[src/rtl/fetch_stage.sv]
// Instruction-fetch stage: owns the PC, captures the instruction word into the IF/ID register.
// Optional build macro FETCH_MISALIGN_TRAP_EN: misaligned redirects halt fetch and raise misalign_err.
module fetch_stage #(
    parameter int                    PC_WIDTH          = 32,
    parameter int                    INSTRUCTION_WIDTH = 32,
    parameter logic [PC_WIDTH-1:0]   RESET_PC          = '0
) (
    input  logic                         clk,
    input  logic                         rstN,
    output logic [PC_WIDTH-1:0]          pc_out,
    input  logic [INSTRUCTION_WIDTH-1:0] instr_in,
    input  logic                         redirect_valid,
    input  logic [PC_WIDTH-1:0]          redirect_pc,
    input  logic                         id_ready,
    output logic                         id_valid,
    output logic [INSTRUCTION_WIDTH-1:0] id_instr,
    output logic [PC_WIDTH-1:0]          id_pc,
    output logic [PC_WIDTH-1:0]          id_pc_plus4,
    output logic                         halted,
    output logic                         misalign_err
);

    // state      | meaning
    // ST_RUN     | fetching; IF/ID loads whenever it is empty or being consumed
    // ST_HALTED  | ebreak captured (or misaligned redirect trapped); PC frozen, no captures
    typedef enum logic {
        ST_RUN    = 1'b0,
        ST_HALTED = 1'b1
    } state_e;

    localparam logic [INSTRUCTION_WIDTH-1:0] EBREAK     = INSTRUCTION_WIDTH'(32'h0010_0073);
    localparam logic [PC_WIDTH-1:0]          PC_STEP    = PC_WIDTH'(4);
    localparam logic [PC_WIDTH-1:0]          ALIGN_MASK = ~PC_WIDTH'(3);

    state_e                         state_q, state_d;
    logic [PC_WIDTH-1:0]            pc_q, pc_d;
    logic                           id_valid_q, id_valid_d;
    logic [INSTRUCTION_WIDTH-1:0]   id_instr_q, id_instr_d;
    logic [PC_WIDTH-1:0]            id_pc_q, id_pc_d;
    logic [PC_WIDTH-1:0]            id_pc_plus4_q, id_pc_plus4_d;
    logic                           advance;
    logic [PC_WIDTH-1:0]            pc_plus4;

`ifdef FETCH_MISALIGN_TRAP_EN
    logic                           misalign_err_q, misalign_err_d;
`endif

    always_comb begin
        state_d       = state_q;
        pc_d          = pc_q;
        id_valid_d    = id_valid_q;
        id_instr_d    = id_instr_q;
        id_pc_d       = id_pc_q;
        id_pc_plus4_d = id_pc_plus4_q;
`ifdef FETCH_MISALIGN_TRAP_EN
        misalign_err_d = 1'b0;
`endif
        advance  = (state_q == ST_RUN) && (!id_valid_q || id_ready);
        pc_plus4 = pc_q + PC_STEP;

        if (redirect_valid) begin
            // a redirect always flushes, whatever the handshake is doing
            id_valid_d = 1'b0;
`ifdef FETCH_MISALIGN_TRAP_EN
            if (redirect_pc[1:0] != 2'b00) begin
                state_d        = ST_HALTED;
                misalign_err_d = 1'b1;
            end else begin
                pc_d    = redirect_pc;
                state_d = ST_RUN;
            end
`else
            pc_d    = redirect_pc & ALIGN_MASK;
            state_d = ST_RUN;
`endif
        end else if (advance) begin
            id_valid_d    = 1'b1;
            id_instr_d    = instr_in;
            id_pc_d       = pc_q;
            id_pc_plus4_d = pc_plus4;
            pc_d          = pc_plus4;
            if (instr_in == EBREAK) begin
                state_d = ST_HALTED;
            end
        end else if ((state_q == ST_HALTED) && id_ready) begin
            id_valid_d = 1'b0;
        end
    end

    always_ff @(posedge clk or negedge rstN) begin
        if (!rstN) begin
            state_q       <= ST_RUN;
            pc_q          <= RESET_PC;
            id_valid_q    <= 1'b0;
            id_instr_q    <= '0;
            id_pc_q       <= '0;
            id_pc_plus4_q <= PC_STEP;
        end else begin
            state_q       <= state_d;
            pc_q          <= pc_d;
            id_valid_q    <= id_valid_d;
            id_instr_q    <= id_instr_d;
            id_pc_q       <= id_pc_d;
            id_pc_plus4_q <= id_pc_plus4_d;
        end
    end

`ifdef FETCH_MISALIGN_TRAP_EN
    always_ff @(posedge clk or negedge rstN) begin
        if (!rstN) begin
            misalign_err_q <= 1'b0;
        end else begin
            misalign_err_q <= misalign_err_d;
        end
    end

    assign misalign_err = misalign_err_q;
`else
    assign misalign_err = 1'b0;
`endif

    assign pc_out      = pc_q;
    assign id_valid    = id_valid_q;
    assign id_instr    = id_instr_q;
    assign id_pc       = id_pc_q;
    assign id_pc_plus4 = id_pc_plus4_q;
    assign halted      = (state_q == ST_HALTED);

endmodule

[config.mk]
export PLATFORM = asap7
export DESIGN_NAME = fetch_stage
export DESIGN_NICKNAME = d
export VERILOG_FILES = /design/src/rtl/fetch_stage.sv
export SDC_FILE = /design/constraint.sdc
export NUM_CORES = 1
export LEC_CHECK = 0
export BUFFER_PORTS_ARGS = -buffer_cell BUFx3_ASAP7_75t_R
export CAP_MARGIN = 20
export CORE_MARGIN = 1
export CORE_UTILIZATION = 53
export CORNER = BC
export DETAILED_ROUTE_END_ITERATION = 7
export HOLD_SLACK_MARGIN = 15.0
export PLACE_DENSITY = 0.82
export SKIP_CTS_REPAIR_TIMING = 1
export SYNTH_ARGS = -nofsm -noshare
export SYNTH_HDL_FRONTEND = slang
export SYNTH_SLANG_ARGS = --single-unit
[constraint.sdc]
# times in ps, capacitances in fF
create_clock -name clk -period 282 [get_ports clk]
set_input_delay 14.1 -clock clk [delete_from_list [all_inputs] [get_ports clk]]
set_output_delay 14.1 -clock clk [all_outputs]
set_load 1 [all_outputs]
==> results.ini, run 1 <==
[floorplanning]
initial_core_util_pct = 54.3
top_level_ports = 199
num_rows = 47
design.core.area_um2 = 163
dieArea_um2 = 223
die_h_um = 14.9
die-width_um = 14.9

[pwr]
cellPowerDensity_nw_per_um2 = 15600
cellLeakagePower_nw = 65.3
peakVddDrop_v = 0.00565

[timing]
timing.fmax_mhz = 3820
period_minus_slack_ps = 262
finalMaxSlewViolations = 0
final.hold.worst_slack_ps = -22.6
rsz0062_at_grt = no
final.setup_skew_ps = 4.43
final.period_utilization_pct = 92.9
final.setup.tns_ps = 0
tightest_slew_ps = 206
hold_viol_final = 10
worst_slew_margin_rel_pct = 35.7
setup_viol = 0

[yosys]
async_flop_share_pct = 100
synth.largest_area_cell = DFFASRHQNx1_ASAP7_75t_R
netlist_top_cells_count = INVx1_ASAP7_75t_R, DFFASRHQNx1_ASAP7_75t_R, AO21x1_ASAP7_75t_R
ys_ff_latch = 124
yosys.cell_count.top_type = INVx1_ASAP7_75t_R
synth_cell_types = 27
synth.yosys.warnings = 1
synth_top_cell_area_share_pct = 53.0
ys_seq_area_share_pct = 53.0
yosys_most_used_dff = DFFASRHQNx1_ASAP7_75t_R
biggest_area_contributors_in_the_synthesized_netlist = DFFASRHQNx1_ASAP7_75t_R, AO21x1_ASAP7_75t_R, INVx1_ASAP7_75t_R, OA21x2_ASAP7_75t_R, AND3x1_ASAP7_75t_R
synth_cells = 625
syn-mean-instance-area_um2 = 0.142
synthesis.area_um2 = 88.6

[min_path]
hold_depth = 3
worstHoldEndpoint = pc_out[31]
hold_class = input port to register
launch_point_of_the_worst_hold_path = redirect_pc[31]

[route]
detail_route.wirelength_um = 2610
via_count = 8423
m3_wirelength_um = 1290
routed_wire_length_per_instance_um = 2.10
vias_per_cell = 6.76
highest_layer = M5
ant_nets = 0
m2_length_um = 814
number_of_drc_markers_in_iteration_0 = 305
drc = 0
drtPass1Iterations = 4
wl_m4_um = 398

[cts]
clock_path_buffers = 2
cts-root-buf = BUFx4_ASAP7_75t_R
clk_latency_ps = 62
clk_pin_slew_worst_paths_ps = 12
h-tree-depth = 4
tritoncts.num_buffers = 17
cts_num_sinks = 124
cts_tree = built

[critical_path]
worstPathArrival_ps = 308
critical_path_source_type = register
timing.critical_path.to_type = register
worst-path-max-fanout = 10
worst_reg_to_reg_setup_slack_ps = 20
worst_r2r_path_depth = 6
timing.rr.start = pc_out[7]
critPathKind = register to register
reg2reg_capture_point = pc_out[19]
start_point_of_the_critical_path = pc_out[7]
timing.critical_path.required_ps = 328

[layout]
area_growth_syn_to_layout_pct = 48.9
fillerInstances = 724
multi_input_area_um2 = 32.5
antenna-diode-count = 0
drive_gt1_share_pct = 45.1
finalNetCount = 1208
register_area_um2 = 47.0

[run]
cap_viol_max_count = 0

[global_routing]
grt_pass1_wl_um = 3280
grt_max_degree = 61
grt_remaining_overflow = 0
via_count_of_the_first_global_routing_pass = 6470
all_layer_gr_usage_pct = 11.5

[place]
dpl.hpwl_um = 1550
port_buffers = 189
place_congestion = 0.567

[status]
failed_checks = negative hold slack
run_status = finished, violations left

-- worst max path at each step --
stage | slack (ps) | end | depth (start not counted)
after floorplan | 48 | pc_out[25] | 6
after global placement | 42 | pc_out[11] | 6
after detailed placement | 38 | pc_out[11] | 6
after CTS | 34 | pc_out[11] | 6
after global routing | 15 | pc_out[19] | 6
final | 20 | pc_out[19] | 6
-- cell usage in the layout (no fill, tap or decap), types with 2 or more instances in the layout --
cell type,count
AND2x2_ASAP7_75t_R,14
AND3x1_ASAP7_75t_R,44
AO21x1_ASAP7_75t_R,73
AO221x1_ASAP7_75t_R,12
AO22x1_ASAP7_75t_R,10
AOI211x1_ASAP7_75t_R,2
AOI21x1_ASAP7_75t_R,5
BUFx10_ASAP7_75t_R,16
BUFx12_ASAP7_75t_R,2
BUFx2_ASAP7_75t_R,211
BUFx3_ASAP7_75t_R,201
BUFx6f_ASAP7_75t_R,2
BUFx8_ASAP7_75t_R,5
DFFASRHQNx1_ASAP7_75t_R,124
INVx1_ASAP7_75t_R,129
INVx3_ASAP7_75t_R,3
NAND2x1_ASAP7_75t_R,10
NOR2x1_ASAP7_75t_R,7
NOR3x1_ASAP7_75t_R,2
OA211x2_ASAP7_75t_R,6
OA21x2_ASAP7_75t_R,40
OAI21x1_ASAP7_75t_R,10
OR2x2_ASAP7_75t_R,7
OR3x1_ASAP7_75t_R,44
OR4x1_ASAP7_75t_R,21
OR5x1_ASAP7_75t_R,6
TIEHIx1_ASAP7_75t_R,124
TIELOx1_ASAP7_75t_R,7
XNOR2x2_ASAP7_75t_R,10
-- state kept, by name, indices dropped and copies added, names as in the netlist --
signal / flops
id_instr: 32
id_pc: 30
id_pc_plus4: 30
pc_out: 30
halted: 1
id_valid: 1
-- final cells by class --
cell class / count / area share, %
Sequential cell: 124 / 35.6
Inverter: 129 / 4.28
Tap cell: 94 / 2.08
Timing Repair Buffer: 411 / 25.0
Multi-Input combinational cell: 326 / 24.7
Clock buffer: 27 / 3.74
Clock inverter: 4 / 0.232
Tie cell: 131 / 4.34
-- critical path, cell delays in order (launching register included) --
cell	delay, ps
DFFASRHQNx1_ASAP7_75t_R	54
OR5x1_ASAP7_75t_R	51
OR4x1_ASAP7_75t_R	57
OA21x2_ASAP7_75t_R	28
OR3x1_ASAP7_75t_R	26
NAND2x1_ASAP7_75t_R	12
BUFx2_ASAP7_75t_R	14
-- routing by layer --
layer | vias to the layer above | GRT usage (%)
M7 | - | 0
M1 | 2967 | -
M4 | 129 | 5.41
M3 | 863 | 20.5
M2 | 4464 | 27.1
M6 | 0 | 0
M5 | 0 | 4.07
-- through the flow --
stage          cell area, µm²  instances  util (%)  total power [mW]  worst slack, ps
2_1_floorplan            94.3        754         -              1.00             47.8
4_1_cts                   117       1038      71.6              1.96             33.8
6_report                  132       1246      80.9              2.06             19.9
5_1_grt                   132       1246      80.9              2.11             15.0
3_5_place_dp              112       1007      68.4              1.22             38.3
3_3_place_gp              112       1007      68.4              1.22             41.6
-- report_power, final --
part | total [mW] | switching (mW) | internal [mW]
clock network | 0.750 | 0.268 | 0.481
logic | 0.605 | 0.268 | 0.337
registers | 0.705 | 0.0488 | 0.656
total | 2.06 | 0.585 | 1.47
-- cells by family after synthesis --
family / share of synthesized area (%)
buffers and inverters: 10.1
AOI/OAI and AO/OA: 18.8
and+or+nand+nor: 16.1
DFF: 53.0
xor gates and xnor gates: 1.81
other: 0.0987
Power figures use the tool's default switching activity.
==> run 2, diff against run 1 <==
--- a/config.mk
+++ b/config.mk
@@ -7,12 +7,13 @@
 export LEC_CHECK = 0
 export BUFFER_PORTS_ARGS = -buffer_cell BUFx3_ASAP7_75t_R
 export CAP_MARGIN = 20
+export CORE_ASPECT_RATIO = 0.75
 export CORE_MARGIN = 1
-export CORE_UTILIZATION = 53
+export CORE_UTILIZATION = 48
 export CORNER = BC
 export DETAILED_ROUTE_END_ITERATION = 7
 export HOLD_SLACK_MARGIN = 15.0
-export PLACE_DENSITY = 0.82
+export PLACE_DENSITY = 0.78
 export SKIP_CTS_REPAIR_TIMING = 1
 export SYNTH_ARGS = -nofsm -noshare
 export SYNTH_HDL_FRONTEND = slang
==> constraint.sdc (replaced) <==
# times in ps, capacitances in fF
create_clock -name clk -period 220 [get_ports clk]
set_input_delay 11 -clock clk [delete_from_list [all_inputs] [get_ports clk]]
set_output_delay 11 -clock clk [all_outputs]
set_load 1 [all_outputs]
==> run 2 against run 1 <==
Highest routed layer unchanged. Wire length fell by 0.46%. Sequential cell count did not move. Via count fell by 0.40%. Largest power group unchanged. Register-to-register slack got worse by 18 ps. Critical endpoint is now pc_out[11]. First-iteration DRC count fell by 36%. The run still ends with negative hold slack unresolved. Final area rose by 2.8%. Die area rose by 9.2%. Critical path type unchanged.
==> results.ini, run 2 (same netlist as run 1, synthesis figures left out) <==
[pwr]
peakVddDrop_v = 0.0120  ; was 0.00565 V
total_power_mw = 2.67  ; was 2.06 mW
cellLeakagePower_nw = 69.7  ; was 65.3 nW
cellPowerDensity_nw_per_um2 = 19700  ; was 15600 nW/µm²

[timing]
timing.fmax_mhz = 4590  ; was 3820 MHz
final.period_utilization_pct = 98.9  ; was 92.9%
period_minus_slack_ps = 218  ; was 262 ps
setup_ws_ps = 2.33  ; was 19.9 ps
finalMaxSlewViolations = 0  ; unchanged
final.setup.tns_ps = 0  ; unchanged
rsz0062_at_grt = yes  ; was no
final.hold.worst_slack_ps = -13.9  ; was -22.6 ps
worst_slew_margin_rel_pct = 54.8  ; was 35.7%
hold_viol_final = 22  ; was 10
setup_viol = 0  ; unchanged
tightest_slew_ps = 145  ; was 206 ps
final.setup_skew_ps = 4.95  ; was 4.43 ps

[cts]
cts-root-buf = BUFx4_ASAP7_75t_R  ; unchanged
clock_path_buffers = 2  ; unchanged
cts_tree = built  ; unchanged
clk_latency_ps = 63  ; was 62 ps
cts_num_sinks = 124  ; unchanged
h-tree-depth = 4  ; unchanged
clk_pin_slew_worst_paths_ps = 12  ; about the same
tritoncts.num_buffers = 17  ; unchanged

[status]
run_status = finished, violations left  ; unchanged
failed_checks = negative hold slack  ; unchanged

[floorplanning]
die-width_um = 17.7  ; was 14.9 µm
initial_core_util_pct = 48.7  ; was 54.3%
top_level_ports = 199  ; unchanged
dieArea_um2 = 244  ; was 223 µm²
num_rows = 43  ; was 47
die_h_um = 13.8  ; was 14.9 µm
design.core.area_um2 = 182  ; was 163 µm²

[route]
routed_wire_length_per_instance_um = 2.03  ; was 2.10 µm
vias_per_cell = 6.55  ; was 6.76
drc = 0  ; unchanged
ant_nets = 0  ; unchanged
via_count = 8389  ; was 8423
drtPass1Iterations = 6  ; was 4
number_of_drc_markers_in_iteration_0 = 194  ; was 305
detail_route.wirelength_um = 2600  ; was 2610 µm

[min_path]
hold_depth = 4  ; was 3
worstHoldEndpoint = pc_out[23]  ; was pc_out[31]
launch_point_of_the_worst_hold_path = redirect_pc[23]  ; was redirect_pc[31]
hold_class = input port to register  ; unchanged

[global_routing]
grt_pass1_wl_um = 3380  ; was 3280 µm
grtUsagem2_pct = 27.4  ; was 27.1%
all_layer_gr_usage_pct = 10.8  ; was 11.5%
grt_remaining_overflow = 0  ; unchanged
grtUsagem3_pct = 17.7  ; was 20.5%
via_count_of_the_first_global_routing_pass = 6501  ; was 6470
grt_most_used_layer = M2  ; unchanged
grt_max_degree = 64  ; was 61
grt_use_m4_pct = 5.53  ; was 5.41%

[critical_path]
worst_reg_to_reg_setup_slack_ps = 2  ; was 20 ps
timing.rr.start = pc_out[3]  ; was pc_out[7]
worstPathArrival_ps = 265  ; was 308 ps
timing.critical_path.to_type = register  ; unchanged
critPathKind = register to register  ; unchanged
critical_path_source_type = register  ; unchanged
timing.critical_path.required_ps = 267  ; was 328 ps
worst-path-max-fanout = 6  ; was 10
worst_r2r_path_depth = 6  ; unchanged
reg2reg_capture_point = pc_out[11]  ; was pc_out[19]

[layout]
finalNetCount = 1250  ; was 1208
antenna-diode-count = 0  ; unchanged
most_frequent_standard_cell_in_the_layout_excluding_fill_and_tap_cells = BUFx3_ASAP7_75t_R  ; was BUFx2_ASAP7_75t_R
final_cells = 1281  ; was 1246
number_of_flip_flops_under_the_largest_register_name = 32  ; unchanged
most_used_cells_in_the_layout_excluding_fill_and_tap_cells = BUFx3_ASAP7_75t_R, BUFx2_ASAP7_75t_R, INVx1_ASAP7_75t_R, DFFASRHQNx1_ASAP7_75t_R, TIEHIx1_ASAP7_75t_R  ; was BUFx2_ASAP7_75t_R, BUFx3_ASAP7_75t_R, INVx1_ASAP7_75t_R, DFFASRHQNx1_ASAP7_75t_R, TIEHIx1_ASAP7_75t_R
area_growth_syn_to_layout_pct = 53.0  ; was 48.9%
drive_gt1_share_pct = 47.4  ; was 45.1%

[place]
dpl.hpwl_um = 1650  ; was 1550 µm
placedCellCount = 1031  ; was 1007
port_buffers = 189  ; unchanged
dpl_worst_slack_ps = 1.11  ; was 38.3 ps
place_congestion = 0.570  ; was 0.567

[run]
cap_viol_max_count = 0  ; unchanged

[run 2: cell count changes in the layout (fill, tap and decap cells not counted), sizes merged]
| cell | before | now |
|---|---|---|
| INV | 133 | 140 |
| BUF | 438 | 474 |
[run 2: area by class of cell]
class                           instances  area, µm²
Clock buffer                           21       4.30
Clock inverter                         11      0.962
Fill cell                             831       46.2
Inverter                              129       5.64
Multi-Input combinational cell        326       32.7
Sequential cell                       124       47.0
Tap cell                               86       2.51
Tie cell                              131       5.73
Timing Repair Buffer                  453       36.7
[run 2: worst max-delay path: stages (launching register included)]
cell and delay, ps:
DFFASRHQNx1_ASAP7_75t_R 42, OR5x1_ASAP7_75t_R 47, BUFx3_ASAP7_75t_R 22, OR3x1_ASAP7_75t_R 24
OR3x1_ASAP7_75t_R 25, XNOR2x2_ASAP7_75t_R 23, AO222x2_ASAP7_75t_R 19
[run 2: where the power goes]
group / internal (mW) / total (mW) / switching, mW
logic: 0.447 / 0.806 / 0.359
clock network: 0.581 / 0.974 / 0.393
registers: 0.840 / 0.890 / 0.0497
[run 2: layer usage]
metal / up-vias / wire (µm)
M4: 126 / 388
M7: - / 0
M3: 773 / 1230
M2: 4439 / 879
M6: 0 / 0
M5: 0 / 105
M1: 3051 / -
[run 2: worst max-delay path by stage]
stage                          from  slack [ps]         end  depth (start not counted)
after floorplan           pc_out[2]         -14  pc_out[25]                          7
after global placement    pc_out[6]           3  pc_out[11]                          6
after detailed placement  pc_out[6]           1  pc_out[11]                          6
after CTS                 pc_out[6]        -0.8  pc_out[11]                          6
after global routing      pc_out[5]          -2  pc_out[11]                          6
final                     pc_out[3]           2  pc_out[11]                          6
[run 2: through the flow]
step / utilization, % / area, µm²
2_1_floorplan: - / 94.3
3_3_place_gp: 62.9 / 114
3_5_place_dp: 62.9 / 114
4_1_cts: 65.7 / 120
5_1_grt: 74.6 / 136
6_report: 74.6 / 136
==> run 3, diff against run 2 <==
--- a/config.mk
+++ b/config.mk
@@ -5,13 +5,14 @@
 export SDC_FILE = /design/constraint.sdc
 export NUM_CORES = 1
 export LEC_CHECK = 0
+export ABC_CLOCK_PERIOD_IN_PS = 220
 export BUFFER_PORTS_ARGS = -buffer_cell BUFx3_ASAP7_75t_R
 export CAP_MARGIN = 20
-export CORE_ASPECT_RATIO = 0.75
 export CORE_MARGIN = 1
 export CORE_UTILIZATION = 48
 export CORNER = BC
 export DETAILED_ROUTE_END_ITERATION = 7
+export GPL_TIMING_DRIVEN = 0
 export HOLD_SLACK_MARGIN = 15.0
 export PLACE_DENSITY = 0.78
 export SKIP_CTS_REPAIR_TIMING = 1
==> run 3 against run 2 <==
The flow finishes with violations (negative hold slack, negative setup slack). Combinational power decreased by 0.7%. Hold slack improved by 0.99 ps. Sequential share of layout area decreased by 0.46 points. Final area increased by 1.3%. Critical path depth unchanged. Clock power about the same. Clock-buffer cell count increased by 7. Critical path type unchanged. Largest power group unchanged.
==> results.ini, run 3 (same netlist as run 1, synthesis figures left out) <==
[status]
run_status = finished, violations left  ; unchanged
failed_checks = negative hold slack, negative setup slack  ; was negative hold slack

[timing]
rsz0062_at_grt = yes  ; unchanged
final.period_utilization_pct = 108  ; was 98.9%
timing.fmax_mhz = 4220  ; was 4590 MHz
setup_viol = 29  ; was 0
hold_viol_final = 17  ; was 22
final.setup_skew_ps = 3.77  ; was 4.95 ps
period_minus_slack_ps = 237  ; was 218 ps
tightest_slew_ps = 108  ; was 145 ps
worst_slew_margin_rel_pct = 66.3  ; was 54.8%
finalMaxSlewViolations = 0  ; unchanged
final.setup.tns_ps = -289  ; was 0 ps
setup_ws_ps = -16.7  ; was 2.33 ps
final.hold.worst_slack_ps = -12.9  ; was -13.9 ps

[floorplanning]
die-width_um = 15.6  ; was 17.7 µm
design.core.area_um2 = 183  ; was 182 µm²
die_h_um = 15.6  ; was 13.8 µm
initial_core_util_pct = 48.4  ; was 48.7%
top_level_ports = 199  ; unchanged
num_rows = 50  ; was 43
dieArea_um2 = 243  ; was 244 µm²

[layout]
fin_area_um2 = 137  ; was 136 µm²
most_frequent_standard_cell_in_the_layout_excluding_fill_and_tap_cells = BUFx2_ASAP7_75t_R  ; was BUFx3_ASAP7_75t_R
number_of_flip_flops_under_the_largest_register_name = 32  ; unchanged
area_growth_syn_to_layout_pct = 55.0  ; was 53.0%
final_cells = 1313  ; was 1281
fillerInstances = 797  ; was 831
most_used_cells_in_the_layout_excluding_fill_and_tap_cells = BUFx2_ASAP7_75t_R, BUFx3_ASAP7_75t_R, INVx1_ASAP7_75t_R, DFFASRHQNx1_ASAP7_75t_R, TIEHIx1_ASAP7_75t_R  ; was BUFx3_ASAP7_75t_R, BUFx2_ASAP7_75t_R, INVx1_ASAP7_75t_R, DFFASRHQNx1_ASAP7_75t_R, TIEHIx1_ASAP7_75t_R
finalCoreUtilization_pct = 75.1  ; was 74.6%
antenna-diode-count = 0  ; unchanged
finalNetCount = 1269  ; was 1250
drive_gt1_share_pct = 48.2  ; was 47.4%

[critical_path]
worst_r2r_path_depth = 6  ; unchanged
start_point_of_the_critical_path = pc_out[3]  ; unchanged
timing.critical_path.required_ps = 276  ; was 267 ps
worst_path_largest_cell_delay_ps = 53  ; was 47 ps
cpMaxStageDelayCell = DFFASRHQNx1_ASAP7_75t_R  ; was OR5x1_ASAP7_75t_R
critical_path_source_type = register  ; unchanged
timing.critical_path.cells = OR5x1, BUFx6f, OR4x2, OR4x1, OA211x2, AO221x1  ; was OR5x1, BUFx3, OR3x1, OR3x1, XNOR2x2, AO222x2
timing.rr.start = pc_out[3]  ; unchanged
worst-path-max-fanout = 6  ; unchanged
reg2reg_capture_point = pc_out[25]  ; was pc_out[11]
worst_reg_to_reg_setup_slack_ps = -17  ; was 2 ps
critPathKind = register to register  ; unchanged
worstPathArrival_ps = 293  ; was 265 ps
timing.critical_path.to_type = register  ; unchanged

[cts]
cts-root-buf = BUFx4_ASAP7_75t_R  ; unchanged
tritoncts.num_buffers = 17  ; unchanged
cts_tree = built  ; unchanged
clk_latency_ps = 62  ; was 63 ps
clock_path_buffers = 2  ; unchanged
cts_num_sinks = 124  ; unchanged
clk_pin_slew_worst_paths_ps = 11  ; was 12 ps
h-tree-depth = 4  ; unchanged

[route]
wl_m4_um = 406  ; was 388 µm
ant_nets = 0  ; unchanged
m3_wirelength_um = 1410  ; was 1230 µm
routed_wire_length_per_instance_um = 2.12  ; was 2.03 µm
number_of_drc_markers_in_iteration_0 = 151  ; was 194
m2_length_um = 837  ; was 879 µm
drtPass1Iterations = 4  ; was 6
detail_route.wirelength_um = 2790  ; was 2600 µm
highest_layer = M5  ; unchanged
drc = 0  ; unchanged
vias_per_cell = 6.67  ; was 6.55
via_count = 8763  ; was 8389

[pwr]
total_power_mw = 2.71  ; was 2.67 mW
cellLeakagePower_nw = 70.6  ; was 69.7 nW
cellPowerDensity_nw_per_um2 = 19700  ; about the same
peakVddDrop_v = 0.00742  ; was 0.0120 V

[global_routing]
grt_pass1_wl_um = 3500  ; was 3380 µm
grt_max_degree = 58  ; was 64
all_layer_gr_usage_pct = 11.4  ; was 10.8%
grt_remaining_overflow = 0  ; unchanged
via_count_of_the_first_global_routing_pass = 6738  ; was 6501

[place]
dpl.hpwl_um = 1740  ; was 1650 µm
placedCellCount = 1044  ; was 1031
dpl_worst_slack_ps = -32.2  ; was 1.11 ps
port_buffers = 188  ; was 189
area_after_dpl_um2 = 114  ; about the same
place_congestion = 0.578  ; was 0.570

[min_path]
hold_depth = 4  ; unchanged
worstHoldEndpoint = pc_out[24]  ; was pc_out[23]
hold_class = input port to register  ; unchanged
launch_point_of_the_worst_hold_path = redirect_pc[24]  ; was redirect_pc[23]

[run]
cap_viol_max_count = 0  ; unchanged

## run 3: final cells by class
| cell class | count | area, µm² | area share (%) |
|---|---|---|---|
| Buffer | 44 | 3.43 | 2.49 |
| Clock buffer | 28 | 5.18 | 3.77 |
| Clock inverter | 3 | 0.233 | 0.170 |
| Inverter | 129 | 5.64 | 4.11 |
| Multi-Input combinational cell | 326 | 32.6 | 23.7 |
| Sequential cell | 124 | 47.0 | 34.2 |
| Tap cell | 100 | 2.92 | 2.12 |
| Tie cell | 131 | 5.73 | 4.17 |
| Timing Repair Buffer | 428 | 34.7 | 25.2 |
## run 3: worst max-delay path by stage
stage | depth (start not counted) | endpoint | slack (ps)
floorplan | 7 | pc_out[25] | -14
global placement | 6 | pc_out[25] | -33
detailed placement | 6 | pc_out[25] | -32
CTS | 6 | pc_out[25] | -35
global route | 6 | pc_out[29] | -19
finish | 6 | pc_out[25] | -17
## run 3: report_power, final
group | total, mW | internal, mW | switching, mW
clock network | 1.00 | 0.651 | 0.353
registers | 0.904 | 0.841 | 0.0627
logic | 0.800 | 0.449 | 0.352
## run 3: per-layer routing
| metal | track usage [%] | up-vias |
|---|---|---|
| M5 | 3.82 | 0 |
| M2 | 25.9 | 4648 |
| M1 | - | 3089 |
| M6 | 0 | 0 |
| M3 | 21.3 | 867 |
| M7 | 0 | - |
| M4 | 5.67 | 159 |
## run 3: worst max-delay path, delay by kind of cell (launching register included)
kind                   cells  cell delay (ps)
AND/OR/NAND/NOR            3              106
flip-flops                 1               53
AO/OA/AOI/OAI              2               52
buffers and inverters      1               18
